$ cat src/rtl/cache_mem_arbiter_if.sv
// cache_mem_arbiter_if: requester, memory and status signals of the line arbiter
interface cache_mem_arbiter_if #(parameter int ADDR_WIDTH = 32);
  logic i_req;
  logic [ADDR_WIDTH-1:0] i_addr;
  logic [31:0] i_rdata;
  logic i_rvalid;
  logic i_done;
  logic d_req;
  logic d_we;
  logic [ADDR_WIDTH-1:0] d_addr;
  logic [31:0] d_wdata;
  logic d_wnext;
  logic [31:0] d_rdata;
  logic d_rvalid;
  logic d_done;
  logic mem_req;
  logic mem_we;
  logic [ADDR_WIDTH-1:0] mem_addr;
  logic [31:0] mem_wdata;
  logic [31:0] mem_rdata;
  logic mem_ack;
  logic busy;
  modport master (
    output i_req, i_addr, d_req, d_we, d_addr, d_wdata, mem_rdata, mem_ack,
    input  i_rdata, i_rvalid, i_done, d_wnext, d_rdata, d_rvalid, d_done,
           mem_req, mem_we, mem_addr, mem_wdata, busy
  );
  modport slave (
    input  i_req, i_addr, d_req, d_we, d_addr, d_wdata, mem_rdata, mem_ack,
    output i_rdata, i_rvalid, i_done, d_wnext, d_rdata, d_rvalid, d_done,
           mem_req, mem_we, mem_addr, mem_wdata, busy
  );
endinterface

$ cat src/rtl/cache_mem_arbiter.sv
// cache_mem_arbiter: round-robin I/D cache line burst arbiter onto one memory word port
module cache_mem_arbiter #(
  parameter int ADDR_WIDTH = 32,
  parameter int LINE_WORDS = 8
) (
  input logic clk,
  input logic rst,
  cache_mem_arbiter_if.slave bus
);
  localparam int CW = $clog2(LINE_WORDS);
  localparam logic [CW-1:0] LAST = CW'(LINE_WORDS - 1);
  localparam logic [ADDR_WIDTH-1:0] OFF_MASK = ADDR_WIDTH'(LINE_WORDS * 4 - 1);
  typedef enum logic [1:0] {IDLE, I_BURST, D_BURST, DONE} state_t;
  state_t state;
  logic [CW-1:0] cnt;
  logic [ADDR_WIDTH-1:0] base;
  logic we_q, owner, last_d;
  logic burst, grantD;
  assign burst = state == I_BURST || state == D_BURST;
  // last_d = 0 after reset, so D wins the first contention
  assign grantD = bus.d_req && (!bus.i_req || !last_d);
  assign bus.mem_req = burst;
  assign bus.mem_we = burst && we_q;
  assign bus.mem_addr = burst ? base + ADDR_WIDTH'({cnt, 2'b00}) : '0;
  assign bus.mem_wdata = burst ? bus.d_wdata : '0;
  assign bus.busy = state != IDLE;
  always_ff @(posedge clk or negedge rst)
    if (!rst) begin
      state <= IDLE;
      cnt <= '0;
      base <= '0;
      we_q <= 1'b0;
      owner <= 1'b0;
      last_d <= 1'b0;
      bus.i_rdata <= '0;
      bus.d_rdata <= '0;
      bus.i_rvalid <= 1'b0;
      bus.d_rvalid <= 1'b0;
      bus.d_wnext <= 1'b0;
      bus.i_done <= 1'b0;
      bus.d_done <= 1'b0;
    end else begin
      bus.i_rvalid <= 1'b0;
      bus.d_rvalid <= 1'b0;
      bus.d_wnext <= 1'b0;
      bus.i_done <= 1'b0;
      bus.d_done <= 1'b0;
      case (state)
        IDLE: if (bus.i_req || bus.d_req) begin
          owner <= grantD;
          we_q <= grantD && bus.d_we;
          base <= (grantD ? bus.d_addr : bus.i_addr) & ~OFF_MASK;
          cnt <= '0;
          state <= grantD ? D_BURST : I_BURST;
        end
        I_BURST, D_BURST: if (bus.mem_ack) begin
          cnt <= cnt + CW'(1);
          if (we_q) bus.d_wnext <= 1'b1;
          else if (owner) begin
            bus.d_rdata <= bus.mem_rdata;
            bus.d_rvalid <= 1'b1;
          end else begin
            bus.i_rdata <= bus.mem_rdata;
            bus.i_rvalid <= 1'b1;
          end
          // done strobes are registered here so they land in the DONE cycle
          if (cnt == LAST) begin
            state <= DONE;
            last_d <= owner;
            bus.i_done <= !owner;
            bus.d_done <= owner;
          end
        end
        default: state <= IDLE;
      endcase
    end
endmodule

$ cat src/flat_wrapper.sv
// flat-port wrapper written by rule: the top's interface ports become plain ports
module cache_mem_arbiter_flat 
#(
  parameter int ADDR_WIDTH = 32,
  parameter int LINE_WORDS = 8
)
  (clk, rst, bus_i_req, bus_i_addr, bus_d_req, bus_d_we, bus_d_addr, bus_d_wdata, bus_mem_rdata, bus_mem_ack, bus_i_rdata, bus_i_rvalid, bus_i_done, bus_d_wnext, bus_d_rdata, bus_d_rvalid, bus_d_done, bus_mem_req, bus_mem_we, bus_mem_addr, bus_mem_wdata, bus_busy);
  cache_mem_arbiter_if #(.ADDR_WIDTH(ADDR_WIDTH)) bus_i ();
  input logic clk;
  input logic rst;
  input wire logic [$bits(bus_i.i_req)-1:0] bus_i_req;
  input wire logic [$bits(bus_i.i_addr)-1:0] bus_i_addr;
  input wire logic [$bits(bus_i.d_req)-1:0] bus_d_req;
  input wire logic [$bits(bus_i.d_we)-1:0] bus_d_we;
  input wire logic [$bits(bus_i.d_addr)-1:0] bus_d_addr;
  input wire logic [$bits(bus_i.d_wdata)-1:0] bus_d_wdata;
  input wire logic [$bits(bus_i.mem_rdata)-1:0] bus_mem_rdata;
  input wire logic [$bits(bus_i.mem_ack)-1:0] bus_mem_ack;
  output wire logic [$bits(bus_i.i_rdata)-1:0] bus_i_rdata;
  output wire logic [$bits(bus_i.i_rvalid)-1:0] bus_i_rvalid;
  output wire logic [$bits(bus_i.i_done)-1:0] bus_i_done;
  output wire logic [$bits(bus_i.d_wnext)-1:0] bus_d_wnext;
  output wire logic [$bits(bus_i.d_rdata)-1:0] bus_d_rdata;
  output wire logic [$bits(bus_i.d_rvalid)-1:0] bus_d_rvalid;
  output wire logic [$bits(bus_i.d_done)-1:0] bus_d_done;
  output wire logic [$bits(bus_i.mem_req)-1:0] bus_mem_req;
  output wire logic [$bits(bus_i.mem_we)-1:0] bus_mem_we;
  output wire logic [$bits(bus_i.mem_addr)-1:0] bus_mem_addr;
  output wire logic [$bits(bus_i.mem_wdata)-1:0] bus_mem_wdata;
  output wire logic [$bits(bus_i.busy)-1:0] bus_busy;
  assign bus_i.i_req = bus_i_req;
  assign bus_i.i_addr = bus_i_addr;
  assign bus_i.d_req = bus_d_req;
  assign bus_i.d_we = bus_d_we;
  assign bus_i.d_addr = bus_d_addr;
  assign bus_i.d_wdata = bus_d_wdata;
  assign bus_i.mem_rdata = bus_mem_rdata;
  assign bus_i.mem_ack = bus_mem_ack;
  assign bus_i_rdata = bus_i.i_rdata;
  assign bus_i_rvalid = bus_i.i_rvalid;
  assign bus_i_done = bus_i.i_done;
  assign bus_d_wnext = bus_i.d_wnext;
  assign bus_d_rdata = bus_i.d_rdata;
  assign bus_d_rvalid = bus_i.d_rvalid;
  assign bus_d_done = bus_i.d_done;
  assign bus_mem_req = bus_i.mem_req;
  assign bus_mem_we = bus_i.mem_we;
  assign bus_mem_addr = bus_i.mem_addr;
  assign bus_mem_wdata = bus_i.mem_wdata;
  assign bus_busy = bus_i.busy;
  cache_mem_arbiter #(.ADDR_WIDTH(ADDR_WIDTH), .LINE_WORDS(LINE_WORDS)) u_core (.clk(clk), .rst(rst), .bus(bus_i));
endmodule
$ cat config.mk
export PLATFORM = ihp-sg13g2
export DESIGN_NAME = cache_mem_arbiter_flat
export DESIGN_NICKNAME = d
export VERILOG_FILES = /design/src/rtl/cache_mem_arbiter_if.sv /design/src/rtl/cache_mem_arbiter.sv /design/src/flat_wrapper.sv
export SDC_FILE = /design/constraint.sdc
export NUM_CORES = 1
export LEC_CHECK = 0
export BUFFER_PORTS_ARGS = -buffer_cell sg13g2_buf_2
export CELL_PAD_IN_SITES_DETAIL_PLACEMENT = 0
export CELL_PAD_IN_SITES_GLOBAL_PLACEMENT = 1
export CORE_MARGIN = 35
export CORE_UTILIZATION = 40
export DETAILED_ROUTE_END_ITERATION = 10
export GPL_ROUTABILITY_DRIVEN = 0
export GPL_TIMING_DRIVEN = 0
export PLACE_DENSITY = 0.86
export SKIP_CTS_REPAIR_TIMING = 1
export SLEW_MARGIN = 25
export SYNTH_ARGS = -nofsm -noshare
export SYNTH_HDL_FRONTEND = slang
export SYNTH_SLANG_ARGS = --single-unit
$ cat constraint.sdc
create_clock -name clk -period 3.1 [get_ports clk]
set_clock_uncertainty 0.05 [all_clocks]
set_input_delay 0.62 -clock clk [delete_from_list [all_inputs] [get_ports clk]]
set_output_delay 0.62 -clock clk [all_outputs]
set_load 0.03 [all_outputs]
; Word-level counts from Yosys, hierarchy flattened
; Cells that the tools add are included.
[totals]
ff_bits = 104
inputBits = 134
out_inout_bits = 136
elab_cells = 70
[classes]
addsub = 2
n_eq_ne = 6
mux = 28
n_bitwise = 2
n_reduce_logical = 19
[op_table]
columns = cell, count
row1 = $mux W32, 3
row2 = $add A32 B5 Y32, 1
row3 = $mux W1, 17
row4 = $reduce_and A3 Y1, 3
row5 = $mux W2, 4
row6 = $reduce_and A4 Y1, 2
row7 = $mux W3, 2
row8 = $pmux W3 S2, 1
row9 = $ne A2 B1 Y1 const B, 2
row10 = $pmux W2 S2, 1
row11 = $reduce_bool A2 Y1, 2
row12 = $add A3 B1 Y3 const B, 1
row13 = $eq A3 B3 Y1 const B, 1
row14 = $logic_and A1 B1 Y1, 3
row15 = $logic_not A1 Y1, 3
row16 = $logic_or A1 B1 Y1, 3
row17 = $eq A2 B1 Y1 const B, 1
row18 = $eq A2 B2 Y1 const B, 1
row19 = $logic_not A2 Y1, 1
row20 = $ne A2 B2 Y1 const B, 1
row21 = $not A1 Y1, 2
row22 = $reduce_and A2 Y1, 1
row23 = $reduce_or A2 Y1, 1

; Depth between registers and ports, before layout
; Gate-level depths: netlist of run 1.
[logic_depth]
depth_word = 6
depth_mapped = 7

; Worst setup path before layout of run 1
; OpenSTA, ideal clock, no wires.
[synth_timing]
path_kind = register -> output
start = reg u_core.state[1]
end = out bus_mem_addr[10]
arrival_time_ns = 0.993
t_required_ns = 2.430
slack_ns = 1.437
path_stages_with_launch = 6
cell_sequence = dfrbpq_1 > xnor2_1 > inv_2 > buf_1 > buf_1 > and2_1
[synth_between]
elab_chain_cells = 3
elab_cells_between_ends = 4
[synth_lines]
columns = element, line
row1 = start: declaration, cache_mem_arbiter.sv:14  ; state_t state;
row2 = start signal: assignment, cache_mem_arbiter.sv:54  ; state <= grantD ? D_BURST : I_BURST;
row3 = $eq A2 B1 Y1 or $eq A2 B2 Y1 (tied branches), cache_mem_arbiter.sv:19  ; assign burst = state == I_BURST || state == D_BURST;
row4 = $logic_or A1 B1 Y1 *, cache_mem_arbiter.sv:19
row5 = via bus_mem_req, flat_wrapper.sv:26  ; output wire logic [$bits(bus_i.mem_req)-1:0] bus_mem_req;
row6 = $mux W32 *, cache_mem_arbiter.sv:24  ; assign bus.mem_addr = burst ? base + ADDR_WIDTH'({cnt, 2'b00}) : '0;
row7 = end: declaration, flat_wrapper.sv:28  ; output wire logic [$bits(bus_i.mem_addr)-1:0] bus_mem_addr;
; The timed path passes the listed nets; every way through them passes the cells marked *.

; Worst setup path in the final report of run 1
[layout_timing]
start = reg u_core.state[1]
end = out bus_mem_addr[23]
[layout_between]
elab_chain_cells = 3
elab_cells_between_ends = 4
[layout_lines]
columns = element, line
row1 = $eq A2 B1 Y1 or $eq A2 B2 Y1 (tied branches), cache_mem_arbiter.sv:19
row2 = $logic_or A1 B1 Y1 *, cache_mem_arbiter.sv:19
row3 = $mux W32 *, cache_mem_arbiter.sv:24
; Mark *: on every way between the ends. The rest lies on a longest branch, timed or not.

==> run summary, run 1 <==
STATUS
--------------------------------------------------------------------------------------------------
Status                                                                                complete, but fails checks
Violated checks                                                                       fanout limit

DETAILED ROUTING
--------------------------------------------------------------------------------------------------
Vias/cell                                                                                     5.39
Number of nets still failing antenna checks after routing                                        0
Routed via count                                                                              3625
Post-route DRC violation count                                                                   0
Routed Wire Length                                                                        26000 um
Total Metal4 wirelength after detailed routing                                               80 um
Number of violations reported at the end of detailed-routing iteration 0                       153
Routed length on Metal2                                                                   12300 um
Length of routed Metal3 wiring                                                            13600 um
Post-DR wirelength/cell                                                                    38.7 um
Total iterations of the first detailed-routing run                                               4

CTS
--------------------------------------------------------------------------------------------------
Clock latency on the worst-skew pair                                                       0.29 ns
Clock transition time at the flip-flop clock pins of the worst setup and hold paths        0.03 ns
Clock buffer depth                                                                               2
Clock buffer count from CTS                                                                     17
Clock Sink Count                                                                               104
Clock tree from TritonCTS                                                                     done
Buffer cell driving the clock tree root                                               sg13g2_buf_8
CTS H-tree depth                                                                                 4

TIMING
--------------------------------------------------------------------------------------------------
Max-fanout violation count                                                                       1
Period utilisation layout                                                                    75.4%
Aggregate negative setup slack                                                                0 ns
Maximum operating frequency                                                                428 MHz
Relative slew slack                                                                          89.5%
Worst slack on hold paths                                                                 0.264 ns
Worst Setup Slack, final                                                                  0.761 ns
Number of setup violations in the final report                                                   0
Unrepaired setup endpoints after global routing                                                 no
Final worst path period need                                                               2.34 ns
Worst Tran Pin Value                                                                      0.264 ns
Pins Over Slew Limit                                                                             0
Final Hold Fails                                                                                 0

GLOBAL ROUTE
--------------------------------------------------------------------------------------------------
Number of global-route vias before repair                                                     4086
Maximum number of pins on one net before global-route repair                                    17
Remaining global-route overflow                                                                  0
Global-route usage over all layers                                                           7.31%
First-pass GRT wire length                                                                35500 um
Initial antenna violation count                                                                  0

JOB
--------------------------------------------------------------------------------------------------
Max-Cap Viols                                                                                    0

LOGIC SYNTHESIS
--------------------------------------------------------------------------------------------------
Area share of the leading cell type in the synthesized netlist                               60.2%
Post-Synthesis Cells                                                                           352
Most area-consuming cells after synthesis                                             sg13g2_dfrbpq_1, sg13g2_mux2_1, sg13g2_and2_1
Dominant register cell in the synthesized netlist                                     sg13g2_dfrbpq_1
Number of flip-flops and latches in the synthesized netlist                                    104
Post-synthesis cell area                                                                 8470 um^2
Post-synth cell types                                                                           25
Number of warnings issued by yosys                                                               1
Sequential element share of the synthesized area                                             60.2%
Post-synthesis average cell area                                                         24.1 um^2
Most used standard cells in the synthesized netlist                                   sg13g2_mux2_1, sg13g2_dfrbpq_1, sg13g2_and2_1, sg13g2_buf_1, sg13g2_o21ai_1
Area leader, netlist                                                                  sg13g2_dfrbpq_1
Most used standard cell by instance count after synthesis                             sg13g2_mux2_1

FINAL LAYOUT
--------------------------------------------------------------------------------------------------
Layout area overhead                                                                         40.2%
Final Instance Area                                                                     11900 um^2
Layout cell share with drive strength beyond 1                                               42.3%
Number of antenna repair diodes                                                                  0
Number of non-filler instances in the completed layout                                         673
Net count, final                                                                               801
Layout filler cell count                                                                      1015

CRITICAL PATH
--------------------------------------------------------------------------------------------------
Reg2Reg Setup Slack                                                                        1.57 ns
Classification of the worst setup path                                                     reg2out
CP required                                                                                2.43 ns
Setup crit start                                                                      u_core.state[1]
Logic depth of the worst register-to-register path                                               8
Worst reg2reg startpoint                                                              u_core.state[1]
Slowest cell on the critical path                                                     sg13g2_dfrbpq_1
List of cells traversed by the critical path                                          xnor2_1 -> inv_2 -> buf_1 -> buf_1 -> buf_1 -> buf_1 -> and2_1 -> buf_2
Crit path max fanout                                                                             8
Critical path capture point type                                                        output pin
Most Frequent Cell on Critical Path                                                   sg13g2_buf_1
Critical path capture point                                                           bus_mem_addr[23]
Slowest cell delay on critical path                                                        0.24 ns
Critical path data arrival time                                                            1.67 ns
Reg2reg end                                                                           u_core.bus.i_rdata[18]
Critical path launch point type                                                           register

PWR
--------------------------------------------------------------------------------------------------
Worst supply voltage drop on vdd                                                           4.76 mV
Pleak                                                                                       633 nW
Power density of the placed cells                                                      603 nW/um^2

DIE
--------------------------------------------------------------------------------------------------
Width of the chip                                                                           215 um
N_taps                                                                                           0
Area of the die                                                                         46400 um^2
Die boundary height                                                                         215 um
Starting density of the core                                                                 41.6%
Area inside the core boundary                                                           20300 um^2
Standard-cell rows                                                                              37
Number of top-level design ports                                                               270

PLACE
--------------------------------------------------------------------------------------------------
Worst-case setup slack after placement                                                     1.07 ns
HPWL after detailed placement                                                             22300 um
Number of cells after detailed placement                                                       646
Port-buffer cells                                                                              257
Placed standard-cell area                                                               11100 um^2

MIN PATH
--------------------------------------------------------------------------------------------------
Hold Crit Class                                                                            reg2reg

## worst min-delay path by stage
stage	from	end	slack, ns	cells after the start
after global placement	u_core.base[9]	u_core.base[9]	0.26	1
after global routing	u_core.bus.i_rdata[12]	u_core.bus.i_rdata[12]	0.27	1
after detailed placement	u_core.base[7]	u_core.base[7]	0.26	1
final	u_core.base[31]	u_core.base[31]	0.26	1
after floorplan	u_core.owner	u_core.bus.i_done	0.24	1
after CTS	u_core.base[17]	u_core.base[17]	0.27	1
## state kept, by name (all words and copies together) (netlist names)
register and cells:
u_core.bus.i_rdata 32, u_core.bus.d_rvalid 1, u_core.bus.d_wnext 1, u_core.last_d 1, u_core.bus.i_done 1, u_core.base 27
u_core.owner 1, u_core.cnt 3, u_core.state 2, u_core.bus.i_rvalid 1, u_core.bus.d_done 1, u_core.we_q 1
u_core.bus.d_rdata 32
## kinds of logic after synthesis
logic type,Yosys count,synth area share [%]
other,1,0.0857
and+or+nand+nor,89,9.62
AOI/OAI and AO/OA,8,0.922
DFF,104,60.2
muxes,121,25.9
buffers and inverters,28,3.09
xor gates and xnor gates,1,0.171
## final cells by class
cell class	count	area, um^2	area share [%]
sequential	104	5090	42.9
multi-input combinational	219	3100	26.1
clock buffer	17	749	6.31
inverter	4	23.6	0.199
clock inverter	8	43.5	0.367
buffer	24	238	2.00
tie	2	14.5	0.122
timing repair buffer	295	2610	22.0
## worst max-delay path, delay by kind of cell, from the launching register on
| kind | cells | cell delay [ns] |
|---|---|---|
| buffers and inverters | 6 | 0.83 |
| DFF | 1 | 0.24 |
| xor gates and xnor gates | 1 | 0.19 |
| and+or+nand+nor | 1 | 0.12 |
## report_power, final
group	switching, mW	internal (mW)	total, mW
registers	0.224	2.72	2.95
logic	1.76	1.29	3.05
clock network	0.387	0.780	1.17
total	2.37	4.79	7.16
## metrics by stage
step,utilization [%],total power [mW]
after floorplan,-,4.81
after global placement,53.1,5.93
after detailed placement,54.4,6.03
after CTS,58.3,7.23
after global routing,58.4,7.50
final,58.4,7.16
## cells in the final DEF, fill, tap and decap left out
cell type and count:
sg13g2_nor3_1 2, sg13g2_dfrbpq_1 104, sg13g2_and2_1 64, sg13g2_inv_2 1
sg13g2_nor2_2 1, sg13g2_buf_2 261, sg13g2_buf_16 16, sg13g2_buf_1 54
sg13g2_o21ai_1 6, sg13g2_nor2b_1 1, sg13g2_buf_8 4, sg13g2_a221oi_1 1
sg13g2_buf_4 1, sg13g2_mux2_1 121, sg13g2_nor2_1 4, sg13g2_tielo 2
sg13g2_or3_1 2, sg13g2_nand3b_1 3, sg13g2_a21oi_1 1, sg13g2_xnor2_1 1
sg13g2_nand2_1 5, sg13g2_nand2_2 1, sg13g2_nand3_1 4, sg13g2_or2_1 1
sg13g2_inv_1 11, sg13g2_nand4_1 1
## layer usage
| metal | vias up | global-route usage [%] | part of all wire, % |
|---|---|---|---|
| Metal1 | 1931 | - | - |
| Metal4 | 0 | 0 | 0.31 |
| Metal5 | - | 0 | 0 |
| Metal2 | 1679 | 15.6 | 47 |
| Metal3 | 15 | 13.7 | 52 |
No activity file was read; power rests on OpenSTA's default activity.
==> inputs of run 2 (changes only) <==
Settings changed: ABC_AREA set to 1, CORE_UTILIZATION 40 to 32, PLACE_DENSITY 0.86 to 0.75.
Clock period 3.1 ns to 2.1 ns, I/O delays scaled along.
==> run summary, run 2 <==
STATUS
--------------------------------------------------------------------------------------------------
Status                                                                                complete, but fails checks
Violated checks                                                                       fanout limit

CTS
--------------------------------------------------------------------------------------------------
CTS H-tree depth                                                                                 4
Clock Sink Count                                                                               104
Clock buffer count from CTS                                                                     17
Clock buffer depth                                                                               2
Clock tree from TritonCTS                                                                     done
Buffer cell driving the clock tree root                                               sg13g2_buf_8
Clock transition time at the flip-flop clock pins of the worst setup and hold paths        0.03 ns
Clock latency on the worst-skew pair                                                       0.30 ns

LOGIC SYNTHESIS
--------------------------------------------------------------------------------------------------
Area share of the leading cell type in the synthesized netlist                               56.1%
Number of flip-flops and latches in the synthesized netlist                                    104
Post-synthesis average cell area                                                         15.9 um^2
Post-Synthesis Cells                                                                           573
Most used standard cells in the synthesized netlist                                   sg13g2_nand2_1, sg13g2_dfrbpq_1, sg13g2_nand3_1, sg13g2_inv_1, sg13g2_nor2_1
Sequential element share of the synthesized area                                             56.1%
Most used standard cell by instance count after synthesis                             sg13g2_nand2_1
Number of warnings issued by yosys                                                               1
Most area-consuming cells after synthesis                                             sg13g2_dfrbpq_1, sg13g2_nand2_1, sg13g2_nand3_1
Area leader, netlist                                                                  sg13g2_dfrbpq_1
Dominant register cell in the synthesized netlist                                     sg13g2_dfrbpq_1
Post-synthesis cell area                                                                 9080 um^2
Post-synth cell types                                                                           21

CRITICAL PATH
--------------------------------------------------------------------------------------------------
Slowest cell on the critical path                                                     sg13g2_dfrbpq_1
CP required                                                                                1.63 ns
Slowest cell delay on critical path                                                        0.23 ns
Most Frequent Cell on Critical Path                                                   sg13g2_buf_2
Family with the most delay on the worst path                                          buffers and inverters
List of cells traversed by the critical path                                          xnor2_1 -> buf_2 -> buf_2 -> buf_1 -> buf_1 -> nor2_1 -> buf_2
Buf/Inv on CP                                                                                    5
Critical path capture point type                                                        output pin
Classification of the worst setup path                                                     reg2out
Critical path data arrival time                                                            1.46 ns
Crit path max fanout                                                                             8
Critical path launch point type                                                           register

DIE
--------------------------------------------------------------------------------------------------
Starting density of the core                                                                 33.3%
Area inside the core boundary                                                           27300 um^2
Number of top-level design ports                                                               270
Standard-cell rows                                                                              43
N_taps                                                                                           0
Width of the chip                                                                           238 um
Die boundary height                                                                         238 um
Area of the die                                                                         56900 um^2

TIMING
--------------------------------------------------------------------------------------------------
Unrepaired setup endpoints after global routing                                                 no
Maximum operating frequency                                                                519 MHz
Number of setup violations in the final report                                                   0
Pins Over Slew Limit                                                                             0
Relative slew slack                                                                          89.6%
Period utilisation layout                                                                    91.8%
Worst slack on hold paths                                                                 0.232 ns
Aggregate negative setup slack                                                                0 ns
Max-fanout violation count                                                                       1
Final Hold Fails                                                                                 0
Final worst path period need                                                               1.93 ns
Worst Tran Pin Value                                                                      0.261 ns

PWR
--------------------------------------------------------------------------------------------------
Power density of the placed cells                                                      854 nW/um^2
Power after layout                                                                         10.8 mW
Pleak                                                                                       987 nW
Worst supply voltage drop on vdd                                                           7.44 mV

FINAL LAYOUT
--------------------------------------------------------------------------------------------------
Most common library cell in the layout ignoring fill and taps                         sg13g2_buf_2
Net count, final                                                                              1042
Number of antenna repair diodes                                                                  0
Layout area overhead                                                                         39.2%
Layout cell share with drive strength beyond 1                                               35.4%
Commonest cells after routing, fill and taps aside                                    sg13g2_buf_2, sg13g2_nand2_1, sg13g2_dfrbpq_1, sg13g2_buf_1, sg13g2_nand3_1
Registers with the most flip-flops                                                    u_core.bus.d_rdata: 32 flops, u_core.bus.i_rdata: 32 flops, u_core.base: 27 flops
Number of non-filler instances in the completed layout                                         914
Final Instance Area                                                                     12600 um^2

DETAILED ROUTING
--------------------------------------------------------------------------------------------------
Post-route DRC violation count                                                                   0
Number of nets still failing antenna checks after routing                                        0
Total iterations of the first detailed-routing run                                               4
Total Metal4 wirelength after detailed routing                                              240 um
Routed Wire Length                                                                        31500 um
Length of routed Metal3 wiring                                                            14000 um
Vias/cell                                                                                     5.41
Routed via count                                                                              4943
Number of violations reported at the end of detailed-routing iteration 0                       215
Routed length on Metal2                                                                   17200 um
Post-DR wirelength/cell                                                                    34.4 um

GLOBAL ROUTE
--------------------------------------------------------------------------------------------------
Initial antenna violation count                                                                  0
Remaining global-route overflow                                                                  0
Global-route usage over all layers                                                           7.18%
Maximum number of pins on one net before global-route repair                                    17
First-pass GRT wire length                                                                43900 um
Number of global-route vias before repair                                                     5358

PLACE
--------------------------------------------------------------------------------------------------
Placed standard-cell area                                                               11800 um^2
Port-buffer cells                                                                              257
HPWL after detailed placement                                                             26700 um
Number of cells after detailed placement                                                       886

MIN PATH
--------------------------------------------------------------------------------------------------
Hold Crit Class                                                                            reg2reg

JOB
--------------------------------------------------------------------------------------------------
Max-Cap Viols                                                                                    0

run 2: cell count changes after synthesis, moves of 12 or more:
cell / change
sg13g2_inv_1: +37
sg13g2_mux2_1: -121
sg13g2_a22oi_1: +27
sg13g2_nand2_1: +149
sg13g2_a21oi_1: +30
sg13g2_nand2_2: +21
sg13g2_and2_1: -63
sg13g2_buf_4: +12
sg13g2_nand3_1: +64
sg13g2_nor2_1: +33
sg13g2_nor2b_1: +33
run 2: stage by stage:
stage	util, %	worst slack [ns]
final	46.3	0.173
after CTS	46.2	-0.0433
after floorplan	-	0.800
after global placement	41.8	0.0393
after global routing	46.3	0.0289
after detailed placement	43.3	0.289
run 2: area by class of cell:
class / instances / area, um^2
Sequential cell: 104 / 5090
Fill cell: 1722 / 14700
Timing Repair Buffer: 315 / 2760
Tie cell: 2 / 14.5
Clock inverter: 8 / 43.5
Multi-Input combinational cell: 384 / 3240
Clock buffer: 17 / 749
Buffer: 44 / 523
Inverter: 40 / 218
run 2: worst paths after layout:
path / start / to / slack (ns) / cells after the start
worst max-delay path: u_core.state[1] / bus_mem_addr[7] / 0.17 / 7
worst min-delay path: u_core.bus.d_rdata[24] / u_core.bus.d_rdata[24] / 0.23 / 2
worst max register to register: u_core.state[1] / u_core.bus.d_rdata[15] / 0.50 / 9
worst min register to register: u_core.bus.d_rdata[24] / u_core.bus.d_rdata[24] / 0.23 / 2
max in group asynchronous: rst / u_core.bus.d_rdata[2] / 0.72 / 5
min in group asynchronous: rst / u_core.bus.i_rdata[28] / 0.63 / 3
run 2: power breakdown:
| part | switching [mW] | internal, mW | total [mW] |
|---|---|---|---|
| registers | 0.248 | 3.91 | 4.16 |
| logic | 3.27 | 1.63 | 4.90 |
| clock network | 0.589 | 1.15 | 1.74 |
run 2: cells by family after synthesis:
family,share of synthesized area (%)
xor+xnor,0.320
other cells,0.0799
flops,56.1
buf+inv,8.15
compound gates,6.72
simple gates,28.6
run 2: routing by layer:
layer	up-vias	part of all wire, %	global-route usage, %
Metal5	-	0	0
Metal4	0	0.76	0
Metal3	41	45	11.7
Metal2	2306	55	17.5
Metal1	2596	-	-
run 2: worst min-delay path, stage by stage, from the launching register on:
cell             delay (ns)
sg13g2_dfrbpq_1        0.17
sg13g2_nand2_1         0.04
sg13g2_nand2_1         0.04
==> inputs of run 3 (changes only) <==
Settings changed: ABC_AREA 1 to 0, CORE_UTILIZATION 32 to 33.
==> run summary, run 3 (synthesized netlist as in run 1, its figures left out) <==
TIMING
--------------------------------------------------------------------------------------------------
Maximum operating frequency                                                                523 MHz
Worst Setup Slack, final                                                                  0.186 ns
Max-fanout violation count                                                                       1
Final Hold Fails                                                                                 0
Worst Tran Pin Value                                                                      0.268 ns
Aggregate negative setup slack                                                                0 ns
Unrepaired setup endpoints after global routing                                                 no
Pins Over Slew Limit                                                                             0
Number of setup violations in the final report                                                   0
Relative slew slack                                                                          89.3%
Period utilisation layout                                                                    91.1%
Worst slack on hold paths                                                                 0.244 ns
Final worst path period need                                                               1.91 ns

CRITICAL PATH
--------------------------------------------------------------------------------------------------
CP required                                                                                1.63 ns
Worst reg2reg startpoint                                                              u_core.state[0]
Setup crit start                                                                      u_core.state[0]
Classification of the worst setup path                                                     reg2out
Critical path data arrival time                                                            1.44 ns
Critical path launch point type                                                           register
Crit path max fanout                                                                             8
Critical path capture point type                                                        output pin

GLOBAL ROUTE
--------------------------------------------------------------------------------------------------
Remaining global-route overflow                                                                  0
Initial antenna violation count                                                                  0
Number of global-route vias before repair                                                     4137
Global-route usage over all layers                                                           6.43%
Maximum number of pins on one net before global-route repair                                    17
First-pass GRT wire length                                                                35600 um

DETAILED ROUTING
--------------------------------------------------------------------------------------------------
Total iterations of the first detailed-routing run                                               4
Routed length on Metal2                                                                   13700 um
Number of nets still failing antenna checks after routing                                        0
Post-DR wirelength/cell                                                                    39.3 um
Post-route DRC violation count                                                                   0
Total Metal4 wirelength after detailed routing                                               60 um
Routed via count                                                                              3617
Vias/cell                                                                                     5.35
Length of routed Metal3 wiring                                                            12800 um
Number of violations reported at the end of detailed-routing iteration 0                       131
Routed Wire Length                                                                        26500 um

STATUS
--------------------------------------------------------------------------------------------------
Violated checks                                                                       fanout limit
Status                                                                                complete, but fails checks

FINAL LAYOUT
--------------------------------------------------------------------------------------------------
Registers with the most flip-flops                                                    u_core.bus.d_rdata: 32 flops, u_core.bus.i_rdata: 32 flops, u_core.base: 27 flops
Final Instance Area                                                                     11900 um^2
Net count, final                                                                               804
Most common library cell in the layout ignoring fill and taps                         sg13g2_buf_2
Footprint of the flip-flops and latches                                                  5090 um^2
Layout filler cell count                                                                      1409
Layout cell share with drive strength beyond 1                                               43.2%
Layout area overhead                                                                         40.7%
Number of non-filler instances in the completed layout                                         676
Number of antenna repair diodes                                                                  0
Commonest cells after routing, fill and taps aside                                    sg13g2_buf_2, sg13g2_mux2_1, sg13g2_dfrbpq_1, sg13g2_and2_1, sg13g2_buf_1
Multi-input logic area                                                                   3100 um^2

DIE
--------------------------------------------------------------------------------------------------
Die boundary height                                                                         230 um
Area of the die                                                                         53000 um^2
Starting density of the core                                                                 34.2%
N_taps                                                                                           0
Number of top-level design ports                                                               270
Area inside the core boundary                                                           24800 um^2
Width of the chip                                                                           230 um
Standard-cell rows                                                                              41

PLACE
--------------------------------------------------------------------------------------------------
Worst-case setup slack after placement                                                    0.250 ns
HPWL after detailed placement                                                             22900 um
Number of cells after detailed placement                                                       648
Placed standard-cell area                                                               11100 um^2
Port-buffer cells                                                                              257

CTS
--------------------------------------------------------------------------------------------------
Buffer cell driving the clock tree root                                               sg13g2_buf_8
Clock buffer depth                                                                               2
Clock latency on the worst-skew pair                                                       0.30 ns
Clock transition time at the flip-flop clock pins of the worst setup and hold paths        0.03 ns
CTS H-tree depth                                                                                 4
Clock Sink Count                                                                               104
Clock buffer count from CTS                                                                     17
Clock tree from TritonCTS                                                                     done

PWR
--------------------------------------------------------------------------------------------------
Pleak                                                                                       900 nW
Power density of the placed cells                                                      891 nW/um^2
Worst supply voltage drop on vdd                                                           9.24 mV

MIN PATH
--------------------------------------------------------------------------------------------------
Hold Crit Class                                                                             in2reg
Hold path startpoint                                                                      bus_d_we

JOB
--------------------------------------------------------------------------------------------------
Max-Cap Viols                                                                                    0

run 3: layout make-up:
type,count,share of cell area (%)
Sequential cell,104,42.8
Multi-Input combinational cell,219,26.1
Timing Repair Buffer,298,22.2
Clock buffer,17,6.29
Buffer,24,2.01
Clock inverter,8,0.366
Inverter,4,0.198
Tie cell,2,0.122
run 3: power by group:
part	switching [mW]	internal, mW
clock network	0.579	1.15
logic	2.58	1.94
registers	0.335	4.02
run 3: critical path, stage by stage (launching register included):
cell and delay (ns):
sg13g2_dfrbpq_1 0.24, sg13g2_xnor2_1 0.13, sg13g2_inv_2 0.05, sg13g2_buf_1 0.10, sg13g2_buf_2 0.14, sg13g2_buf_1 0.11
sg13g2_buf_2 0.13, sg13g2_and2_1 0.11, sg13g2_buf_2 0.12
run 3: through the flow:
step	power, mW	utilization [%]
floorplan	7.10	-
global placement	8.78	43.6
detailed placement	8.93	44.7
CTS	10.7	47.9
global route	11.1	48.1
finish	10.6	48.1
run 3: final timing paths:
| check | endpoint | slack (ns) | cells past startpoint |
|---|---|---|---|
| worst max register to register | u_core.bus.i_rdata[3] | 0.64 | 8 |
| max in group asynchronous | u_core.bus.d_rdata[12] | 1.03 | 4 |
| min in group asynchronous | u_core.bus.i_rdata[29] | 0.41 | 2 |
| worst max-delay path | bus_mem_addr[16] | 0.19 | 8 |
| worst min-delay path | u_core.we_q | 0.24 | 3 |
| worst min register to register | u_core.bus.i_rdata[2] | 0.26 | 1 |
run 3: per-layer routing:
layer / vias up / track usage (%) / share of wire [%]
Metal2: 1674 / 14.7 / 52
Metal1: 1931 / - / -
Metal3: 12 / 11.3 / 48
Metal5: - / 0 / 0
Metal4: 0 / 0 / 0.23
